<file path="config.mk">
export PLATFORM = asap7
export DESIGN_NAME = spi_slave
export DESIGN_NICKNAME = d
export VERILOG_FILES = /design/src/rtl/spi_slave.sv
export SDC_FILE = /design/constraint.sdc
export NUM_CORES = 1
export LEC_CHECK = 0
export BUFFER_PORTS_ARGS = -buffer_cell BUFx2_ASAP7_75t_R
export CORE_MARGIN = 0.5
export CORE_UTILIZATION = 50
export CORNER = TC
export CTS_BUF_LIST = BUFx8_ASAP7_75t_R BUFx16f_ASAP7_75t_R
export DETAILED_ROUTE_END_ITERATION = 10
export PLACE_DENSITY = 0.79
export SYNTH_ARGS = -nofsm -noshare
export SYNTH_HDL_FRONTEND = slang
export SYNTH_SLANG_ARGS = --single-unit
export TNS_END_PERCENT = 100
</file>
<file path="constraint.sdc">
# times in ps, capacitances in fF
create_clock -name clk -period 337 [get_ports clk]
set_input_delay 50.55 -clock clk [delete_from_list [all_inputs] [get_ports clk]]
set_output_delay 50.55 -clock clk [all_outputs]
set_load 10 [all_outputs]
</file>
<file path="src/rtl/spi_slave.sv">
`timescale 1ns/1ps
// -----------------------------------------------------------------------------
// spi_slave
//
// SPI slave with an 8-bit full-duplex shift register, one-byte transmit buffer
// and receive holding register. All SPI pins are brought into the clk domain
// through SYNC_STAGES-flop synchronizers. Edge detection on the synchronized
// sck drives the shifting, so sck must be slow compared with clk. Each sck
// phase must last at least 4 clk periods.
//
// Ports
//   clk        system clock, all logic on the rising edge
//   rst        synchronous active-high reset
//   sck        SPI clock from the master (asynchronous)
//   ss_n       slave select, active low (asynchronous)
//   mosi       serial data from the master (asynchronous)
//   miso       serial data to the master (registered)
//   miso_oe    MISO pad enable, high while a transfer is active
//   cpol       clock polarity (idle level of sck)
//   cpha       clock phase (0: sample on leading edge, 1: on trailing edge)
//   lsbfe      1: LSB first, 0: MSB first (both directions)
//   tx_data    byte to transmit
//   tx_load    one-cycle strobe writing tx_data into the tx buffer
//   tx_empty   tx buffer empty
//   rx_data    last received byte
//   spif       byte-received flag
//   ovrf       overrun flag (byte received while spif was still set)
//   flag_clr   one-cycle strobe clearing spif and ovrf
// -----------------------------------------------------------------------------
module spi_slave #(
   parameter int SYNC_STAGES = 2   // 2..3
) (
   input  logic       clk,
   input  logic       rst,
   input  logic       sck,
   input  logic       ss_n,
   input  logic       mosi,
   output logic       miso,
   output logic       miso_oe,
   input  logic       cpol,
   input  logic       cpha,
   input  logic       lsbfe,
   input  logic [7:0] tx_data,
   input  logic       tx_load,
   output logic       tx_empty,
   output logic [7:0] rx_data,
   output logic       spif,
   output logic       ovrf,
   input  logic       flag_clr
);

   typedef enum logic {
      IDLE   = 1'b0,
      ACTIVE = 1'b1
   } state_t;

   // --------------------------------------------------------------------------
   // Input synchronizers and edge detection
   // --------------------------------------------------------------------------
   logic [SYNC_STAGES-1:0] sck_sync;
   logic [SYNC_STAGES-1:0] ss_sync;
   logic [SYNC_STAGES-1:0] mosi_sync;
   // Marks which synchronizer stages hold real pin samples since reset.
   logic [SYNC_STAGES-1:0] sync_valid;
   logic                   sck_d;
   logic                   ss_d;
   // Set once ss_n has been seen high from the pin after reset; a select that
   // was already low when reset was released must not start a transfer.
   logic                   armed;

   logic sck_s;
   logic ss_s;
   logic mosi_s;

   assign sck_s  = sck_sync[SYNC_STAGES-1];
   assign ss_s   = ss_sync[SYNC_STAGES-1];
   assign mosi_s = mosi_sync[SYNC_STAGES-1];

   // NOTE: clocked state is always assigned with <= so every flop samples the
   // pre-edge value of its neighbours; blocking here would turn the
   // synchronizer chain into a single flop.
   always_ff @(posedge clk) begin
      if (rst) begin
         sck_sync   <= '0;
         ss_sync    <= '1;
         mosi_sync  <= '0;
         sync_valid <= '0;
         sck_d      <= 1'b0;
         ss_d       <= 1'b1;
         armed      <= 1'b0;
      end else begin
         sck_sync   <= {sck_sync[SYNC_STAGES-2:0], sck};
         ss_sync    <= {ss_sync[SYNC_STAGES-2:0], ss_n};
         mosi_sync  <= {mosi_sync[SYNC_STAGES-2:0], mosi};
         sync_valid <= {sync_valid[SYNC_STAGES-2:0], 1'b1};
         sck_d      <= sck_s;
         ss_d       <= ss_s;
         if ((&sync_valid) && ss_s) begin
            armed <= 1'b1;
         end
      end
   end

   logic sck_rise;
   logic sck_fall;
   logic lead_edge;
   logic trail_edge;
   logic sample_edge;
   logic shift_edge;
   logic ss_fall;

   assign sck_rise    = sck_s & ~sck_d;
   assign sck_fall    = ~sck_s & sck_d;
   // Leading edge leaves the idle (cpol) level, trailing edge returns to it.
   assign lead_edge   = cpol ? sck_fall : sck_rise;
   assign trail_edge  = cpol ? sck_rise : sck_fall;
   assign sample_edge = cpha ? trail_edge : lead_edge;
   assign shift_edge  = cpha ? lead_edge : trail_edge;
   assign ss_fall     = armed & ss_d & ~ss_s;

   // --------------------------------------------------------------------------
   // Registers
   // --------------------------------------------------------------------------
   state_t     state_q;
   state_t     state_d;
   logic [2:0] bit_cnt;
   logic [7:0] shift_q;
   logic [7:0] tx_buf;
   logic       first_q;   // byte started last cycle: cpha=0 drives first bit

   // --------------------------------------------------------------------------
   // Next-state and datapath decode
   // --------------------------------------------------------------------------
   logic       byte_start;
   logic       byte_done;
   logic       do_sample;
   logic       miso_upd;
   logic [7:0] rx_byte;
   logic       out_bit;

   logic [2:0] bit_cnt_d;
   logic [7:0] shift_d;
   logic [7:0] tx_buf_d;
   logic       tx_empty_d;
   logic [7:0] rx_data_d;
   logic       spif_d;
   logic       ovrf_d;
   logic       miso_d;
   logic       spif_c;
   logic       ovrf_c;

   // Shift register contents after taking in the current mosi bit.
   assign rx_byte = lsbfe ? {mosi_s, shift_q[7:1]} : {shift_q[6:0], mosi_s};
   assign out_bit = lsbfe ? shift_q[0] : shift_q[7];

   // NOTE: every signal written here gets a default before any branch, so no
   // path can leave it unassigned and infer a latch.
   always_comb begin
      state_d    = state_q;
      byte_start = 1'b0;
      byte_done  = 1'b0;
      do_sample  = 1'b0;
      miso_upd   = 1'b0;

      unique case (state_q)
         IDLE: begin
            if (ss_fall) begin
               state_d    = ACTIVE;
               byte_start = 1'b1;
            end
         end
         ACTIVE: begin
            if (ss_s) begin
               // Deselect (mid-byte or between bytes): drop the partial byte.
               state_d = IDLE;
            end else begin
               do_sample = sample_edge;
               if (sample_edge && (bit_cnt == 3'd7)) begin
                  byte_done  = 1'b1;
                  byte_start = 1'b1;
               end
               if (cpha) begin
                  miso_upd = shift_edge;
               end else begin
                  // The trailing edge after the 8th sample is skipped: the
                  // counter has wrapped and first_q presents the next byte.
                  miso_upd = first_q || (shift_edge && (bit_cnt != 3'd0));
               end
            end
         end
         default: state_d = IDLE;
      endcase
   end

   always_comb begin
      bit_cnt_d  = bit_cnt;
      shift_d    = shift_q;
      tx_buf_d   = tx_buf;
      tx_empty_d = tx_empty;
      rx_data_d  = rx_data;
      miso_d     = miso;

      if (byte_start) begin
         shift_d    = tx_empty ? 8'h00 : tx_buf;
         tx_empty_d = 1'b1;
         bit_cnt_d  = 3'd0;
      end else if (do_sample) begin
         shift_d   = rx_byte;
         bit_cnt_d = bit_cnt + 3'd1;
      end
      if (state_d == IDLE) begin
         bit_cnt_d = 3'd0;
      end

      // A load coincident with a byte start wins for the buffer only; the
      // shift register above already took the old contents.
      if (tx_load) begin
         tx_buf_d   = tx_data;
         tx_empty_d = 1'b0;
      end

      if (miso_upd) begin
         miso_d = out_bit;
      end

      // flag_clr applies before a coincident byte completion is accounted.
      spif_c = spif & ~flag_clr;
      ovrf_c = ovrf & ~flag_clr;
      spif_d = spif_c;
      ovrf_d = ovrf_c;
      if (byte_done) begin
         if (!spif_c) begin
            rx_data_d = rx_byte;
            spif_d    = 1'b1;
         end else begin
            ovrf_d = 1'b1;
         end
      end
   end

   always_ff @(posedge clk) begin
      if (rst) begin
         state_q  <= IDLE;
         bit_cnt  <= 3'd0;
         shift_q  <= 8'h00;
         tx_buf   <= 8'h00;
         tx_empty <= 1'b1;
         rx_data  <= 8'h00;
         spif     <= 1'b0;
         ovrf     <= 1'b0;
         miso     <= 1'b0;
         miso_oe  <= 1'b0;
         first_q  <= 1'b0;
      end else begin
         state_q  <= state_d;
         bit_cnt  <= bit_cnt_d;
         shift_q  <= shift_d;
         tx_buf   <= tx_buf_d;
         tx_empty <= tx_empty_d;
         rx_data  <= rx_data_d;
         spif     <= spif_d;
         ovrf     <= ovrf_d;
         miso     <= miso_d;
         miso_oe  <= (state_d == ACTIVE);
         first_q  <= byte_start;
      end
   end

endmodule
</file>
==> summary.txt, run 1 <==
Floorplan
  • Die width: 8.68 um
  • Die area: 75.3 um^2
  • Top Ports: 31
  • Starting density of the core: 0.512
  • Core area: 57.6 um^2
  • Site row count: 28
  • Die Y: 8.68 um

Global route
  • Global-route wire length before repair: 715 um
  • Number of global-route vias before repair: 1,655
  • Total grt overflow: 0
  • Largest net degree at the start of global routing: 18
  • Gr usage total: 0.0743

Critical path
  • Crit Path Category: flip-flop to flip-flop
  • Setup crit start: sck_sync[1]$_SDFF_PP0_
  • Delay-heaviest family, CP: compound AO/OA/AOI/OAI gates
  • Worst EP required: 374 ps
  • Kind of end point of the critical path: flip-flop
  • Slowest stage delay, CP: 68 ps
  • Reg2reg end: rx_data[2]$_SDFFE_PP0P_
  • CP endpoint: rx_data[2]$_SDFFE_PP0P_
  • CP max-delay cell: DFFHQNx1
  • WP depth: 6
  • CP max FO: 9
  • Reg2reg path depth: 6
  • Arrival @ worst endpoint: 328 ps
  • WP buf/inv: 2
  • Reg-to-reg critical path startpoint: sck_sync[1]$_SDFF_PP0_
  • Worst setup SP type: flip-flop
  • R2R Setup Slk: 46 ps
  • Crit path cell chain: INVx1 -> OR5x1 -> AO21x1 -> BUFx3 -> NOR3x1 -> OA21x2

Final layout
  • Diode count: 0
  • Nets@finish: 264
  • Share of cells above drive strength 1: 0.381
  • Final cell count without fillers: 303
  • Area delta synth->final: 17.4%

Clock network
  • Clock Pin Slew Worst Setup and Hold Paths: 17 ps
  • Worst skew pair latency: 49 ps
  • Post-CTS Hold Buffers: 0
  • Clock sink count: 44
  • CTS Buf Count: 5
  • Clk buf depth: 2
  • CTS resizes: 0
  • Root buf cell: BUFx8
  • Post-CTS Setup Bufs: 0
  • Max H-tree Level: 2
  • CTS tree: built

Synth
  • Yosys cell types: 28
  • Yosys warnings: 1
  • Compound-Gate Fraction of Synth Area: 0.229
  • Seq/Total Area, Yosys: 0.435
  • FFs w/ async S/R, synth: 0
  • Mapped Cells: 212
  • Xor/xnor share of the synthesized area: 0.0168
  • Flops & latches, synth: 44
  • Main synth FF type: DFFHQNx1
  • Syn Std Cell Area: 29.5 um^2
  • Post-synth top area share: 0.435
  • Mean Syn Cell Area: 0.139 um^2
  • Total nets after synthesis: 230
  • Yosys top cell by area: DFFHQNx1
  • Main combinational cell family by area after synthesis: simple AND/OR/NAND/NOR gates
  • Simple-gate share of the synthesized area: 0.253
  • Adder-cell share of the synthesized area: 0
  • Synth top area cells: DFFHQNx1 44%, AO21x1 5.9%, AOI221x1 5.5%

Place
  • Placed insts: 295
  • Gpl congestion: 0.531
  • DP HPWL: 305 um
  • Dpl ws: 26.0 ps
  • Port bufs: 30

Routing
  • Wire length per cell: 1.36 um
  • DR pass1 iterations: 3
  • DR iter-0 viols: 25
  • Via count: 1,790
  • Residual DRC count: 0
  • Routed WL: 411 um
  • Via/cell ratio: 5.91
  • Antenna viol nets, final: 0

Pwr
  • Total power draw: 0.000342 W
  • Clock power frac: 0.450
  • Net Switching: 0.0000693 W
  • Worst VDD drop: 3.37 mV
  • P_int: 0.000272 W
  • Combinational fraction of design power: 0.077
  • LEAKAGE: 30.3 nW
  • Sequential group share of total power: 0.473
  • Switch share: 0.203
  • Pwr/cell area: 9880 nW/um^2

STA
  • RSZ-0062 raised after global routing: no
  • Tcrit/Tclk final: 0.863
  • Final hold violation count: 0
  • Setup violations, final: 0
  • Worst relative slew slack: 0.615
  • Worst-Margin Slew: 123 ps
  • Fin Clk Skew: 2.77 ps
  • Post-route setup slack: 46.0 ps
  • Setup total negative slack: 0 ps
  • Final Slew Violations: 0
  • Final min period: 291 ps
  • Maximum clock rate: 3.44 GHz
  • Fin Hold WS: 13.3 ps

Run status
  • Status: finished clean

Job
  • Max-Cap Viols: 0

Min path
  • Worst min path class: primary input to flip-flop
  • WHS Path Cells: 2
## through the flow
stage	util	area, um^2
floorplan	-	29.5
global placement	0.571	32.9
detailed placement	0.571	32.9
CTS	0.601	34.6
global route	0.601	34.6
finish	0.601	34.6
## cell usage in the layout (no fill, tap or decap), drive strengths merged
cell    Yosys  layout
DFFHQN     44      44
OA21        9       9
XOR2        1       1
INV        23      23
AOI221      8       8
OA211       9       9
AO32        1       1
AO21       20      20
NOR2       14      14
AOI211      2       2
NOR3        8       8
AND2       15      15
AOI21       2       2
OR3         6       6
OAI21       4       4
XNOR2       2       2
OR5         2       2
AND3        6       6
OR4         1       1
AO31        1       1
OR2        12      12
NAND2      13      13
BUF         9      44
## worst reg2reg max path: cells and delay by family, from the launching register on
kind / cells / stage delay, ps
DFF: 1 / 68
buffers and inverters: 2 / 65
and+or+nand+nor: 2 / 73
AOI/OAI and AO/OA: 2 / 74
## final cells by class
class                   instances  area [um^2]
flip-flops and latches         44         12.8
inverters                      23         1.02
clock buffers                   8         1.69
well taps                      56         1.63
multi-input cells             136         14.7
fillers                       331         23.0
repair buffers                 36         2.71
## power by group through the flow
stage / clock network (W) / logic, W / registers, W
2_1_floorplan: 0 / 0.0000205 / 0.000167
3_3_place_gp: 0 / 0.0000263 / 0.000167
3_5_place_dp: 0 / 0.0000265 / 0.000167
4_1_cts: 0.000155 / 0.0000266 / 0.000162
5_1_grt: 0.000160 / 0.0000277 / 0.000161
6_report: 0.000154 / 0.0000264 / 0.000161
## metal layers
metal	GRT usage	routed length [um]	vias to the layer above
M7	0	0	-
M6	0	0	0
M5	0.0249	12	0
M4	0.0304	34	12
M3	0.132	185	78
M2	0.179	179	917
M1	-	-	783
## registers in the layout, summed over array words and instances, names as in the netlist
signal      cells
rx_data         8
shift_q         8
tx_buf          8
bit_cnt         3
mosi_sync       2
sck_sync        2
ss_sync         2
sync_valid      2
armed           1
first_q         1
miso            1
ovrf            1
sck_d           1
spif            1
ss_d            1
state_q         1
tx_empty        1
## kinds of logic (layout without fill, tap and decap cells)
kind of cell,Yosys count,after routing
XOR/XNOR,3,3
AND/OR/NAND/NOR,77,77
buffers and inverters,32,67
flip-flops,44,44
AO/OA/AOI/OAI,56,56
## cell usage after synthesis (4+ instances only)
master and n:
DFFHQNx1 44, INVx1 22, AO21x1 20, AND2x2 15, NOR2x1 14, NAND2x1 12
OR2x2 12, OA211x2 9, OA21x2 9, AOI221x1 8, NOR3x1 8, BUFx2 7
AND3x1 6, OR3x1 6, OAI21x1 4
## worst min path at each step
stage                          startpoint                     to
floorplan           ss_sync[0]$_SDFF_PP1_  ss_sync[1]$_SDFF_PP1_
global placement    ss_sync[0]$_SDFF_PP1_  ss_sync[1]$_SDFF_PP1_
detailed placement  ss_sync[0]$_SDFF_PP1_  ss_sync[1]$_SDFF_PP1_
CTS                               tx_load  tx_empty$_SDFFE_PP1P_
global route                      tx_load  tx_empty$_SDFFE_PP1P_
finish                            tx_load  tx_empty$_SDFFE_PP1P_
No activity file was read; power rests on OpenSTA's default activity.
==> run 2, diff against run 1 <==
--- a/config.mk
+++ b/config.mk
@@ -11,6 +11,7 @@
 export CORNER = TC
 export CTS_BUF_LIST = BUFx8_ASAP7_75t_R BUFx16f_ASAP7_75t_R
 export DETAILED_ROUTE_END_ITERATION = 10
+export MAX_ROUTING_LAYER = M5
 export PLACE_DENSITY = 0.79
 export SYNTH_ARGS = -nofsm -noshare
 export SYNTH_HDL_FRONTEND = slang
==> run 2 against run 1 <==
  * Critical path depth stayed put
  * Final cell count unchanged
  * Fmax up 1.9%
  * Routed wire length is 2.4% lower
  * Core utilization unchanged
  * Register-to-register slack improved by 5 ps
  * Global-route usage up 1.7 points
  * Clock power about the same
  * Sequential cell count unchanged
  * Worst hold slack got worse by 0.21 ps
==> summary.txt, run 2 (same netlist as run 1, synthesis figures left out) <==
Run status
  • Status: finished clean

Routing
  • Antenna viol nets, final: 0
  • Via count: 1,777
  • Residual DRC count: 0
  • Via/cell ratio: 5.86
  • DR pass1 iterations: 2
  • Wire length per cell: 1.32 um
  • DR iter-0 viols: 31
  • Routed WL: 401 um

Final layout
  • Leading cell types in the layout, fill and taps excluded: 44 x DFFHQNx1, 30 x BUFx2, 22 x INVx1
  • Top Registers: rx_data x8, shift_q x8, tx_buf x8
  • Fin area: 34.6 um^2
  • Storage element area: 12.8 um^2
  • Multi-input logic area: 14.7 um^2
  • # fillers: 317
  • Diode count: 0
  • Area delta synth->final: 17.4%
  • Nets@finish: 264
  • Most common cell after layout, fill and taps aside: DFFHQNx1
  • Share of cells above drive strength 1: 0.381

Floorplan
  • Core area: 57.6 um^2
  • Die width: 8.68 um
  • Site row count: 28
  • Top Ports: 31
  • Die area: 75.3 um^2
  • Die Y: 8.68 um
  • Starting density of the core: 0.512

Clock network
  • Worst skew pair latency: 49 ps
  • Root buf cell: BUFx8
  • Post-CTS Setup Bufs: 0
  • CTS Buf Count: 5
  • Clk buf depth: 2
  • Max H-tree Level: 2
  • Post-CTS Hold Buffers: 0
  • Clock Pin Slew Worst Setup and Hold Paths: 17 ps
  • CTS tree: built
  • CTS resizes: 0
  • Clock sink count: 44

Critical path
  • Arrival @ worst endpoint: 323 ps
  • CP max FO: 9
  • R2R Setup Slk: 51 ps
  • Crit Path Category: flip-flop to flip-flop
  • Worst EP required: 374 ps
  • Worst setup SP type: flip-flop
  • Kind of end point of the critical path: flip-flop

STA
  • Fin Hold WS: 13.1 ps
  • Setup total negative slack: 0 ps
  • Final min period: 286 ps
  • Worst relative slew slack: 0.617
  • Fin Clk Skew: 2.77 ps
  • RSZ-0062 raised after global routing: no
  • Final Slew Violations: 0
  • Tcrit/Tclk final: 0.847
  • Worst-Margin Slew: 123 ps
  • Final hold violation count: 0
  • Setup violations, final: 0
  • Maximum clock rate: 3.50 GHz

Pwr
  • Total power draw: 0.000342 W
  • Pwr/cell area: 9900 nW/um^2
  • LEAKAGE: 30.3 nW
  • Worst VDD drop: 3.05 mV

Global route
  • Total grt overflow: 0
  • Gr usage total: 0.0918
  • Global-route wire length before repair: 693 um
  • Number of global-route vias before repair: 1,689
  • Busiest grt layer: M2
  • GR Util M3: 0.128
  • M2 usage: 0.169
  • M4 global-route usage: 0.0195
  • Largest net degree at the start of global routing: 18

Place
  • DP HPWL: 303 um
  • Gpl congestion: 0.543
  • DP Area: 32.9 um^2
  • Port bufs: 30

Job
  • Max-Cap Viols: 0

Min path
  • Worst min path class: primary input to flip-flop
==> run 2: cell counts in the layout (fill, tap and decap cells not counted) <==
No cell type changed its count.
==> run 2: stage by stage <==
step           utilization  instances  setup WS, ps
2_1_floorplan            -        212          69.5
3_3_place_gp         0.571        295          32.5
3_5_place_dp         0.571        295          25.4
4_1_cts              0.601        303          50.1
5_1_grt              0.601        303          39.9
6_report             0.601        303          51.5
==> run 2: per-layer routing <==
layer / wire (um) / vias up
M1: - / 783
M2: 176 / 905
M3: 181 / 75
M4: 31 / 14
M5: 13 / 0
M6: 0 / 0
M7: 0 / -
==> run 2: path summary, 6_finish.rpt <==
check                         start  depth (start not counted)                       to
max          sck_sync[1]$_SDFF_PP0_                          6  rx_data[1]$_SDFFE_PP0P_
min                         tx_load                          2    tx_empty$_SDFFE_PP1P_
max reg2reg  sck_sync[1]$_SDFF_PP0_                          6  rx_data[1]$_SDFFE_PP0P_
min reg2reg   ss_sync[0]$_SDFF_PP1_                          1    ss_sync[1]$_SDFF_PP1_
==> run 2: layout make-up <==
cell class	instances	share of cell area
multi-input combinational	136	0.425
sequential	44	0.371
timing repair buffer	36	0.0784
clock buffer	8	0.0489
tap	56	0.0472
inverter	23	0.0295
==> run 2: power by group <==
| group | switching, W | total, W | internal [W] | leakage (nW) |
|---|---|---|---|---|
| Sequential | 0.00000276 | 0.000161 | 0.000159 | 9.76 |
| Combinational | 0.0000135 | 0.0000264 | 0.0000129 | 18.1 |
| Clock | 0.0000539 | 0.000155 | 0.000101 | 2.46 |
==> run 2: critical path: stages (launching register included) <==
cell and delay [ps]:
DFFHQNx1 68, INVx1 21, OR5x1 56, AO21x1 48, BUFx3 42, NOR3x1 15
OA21x2 24
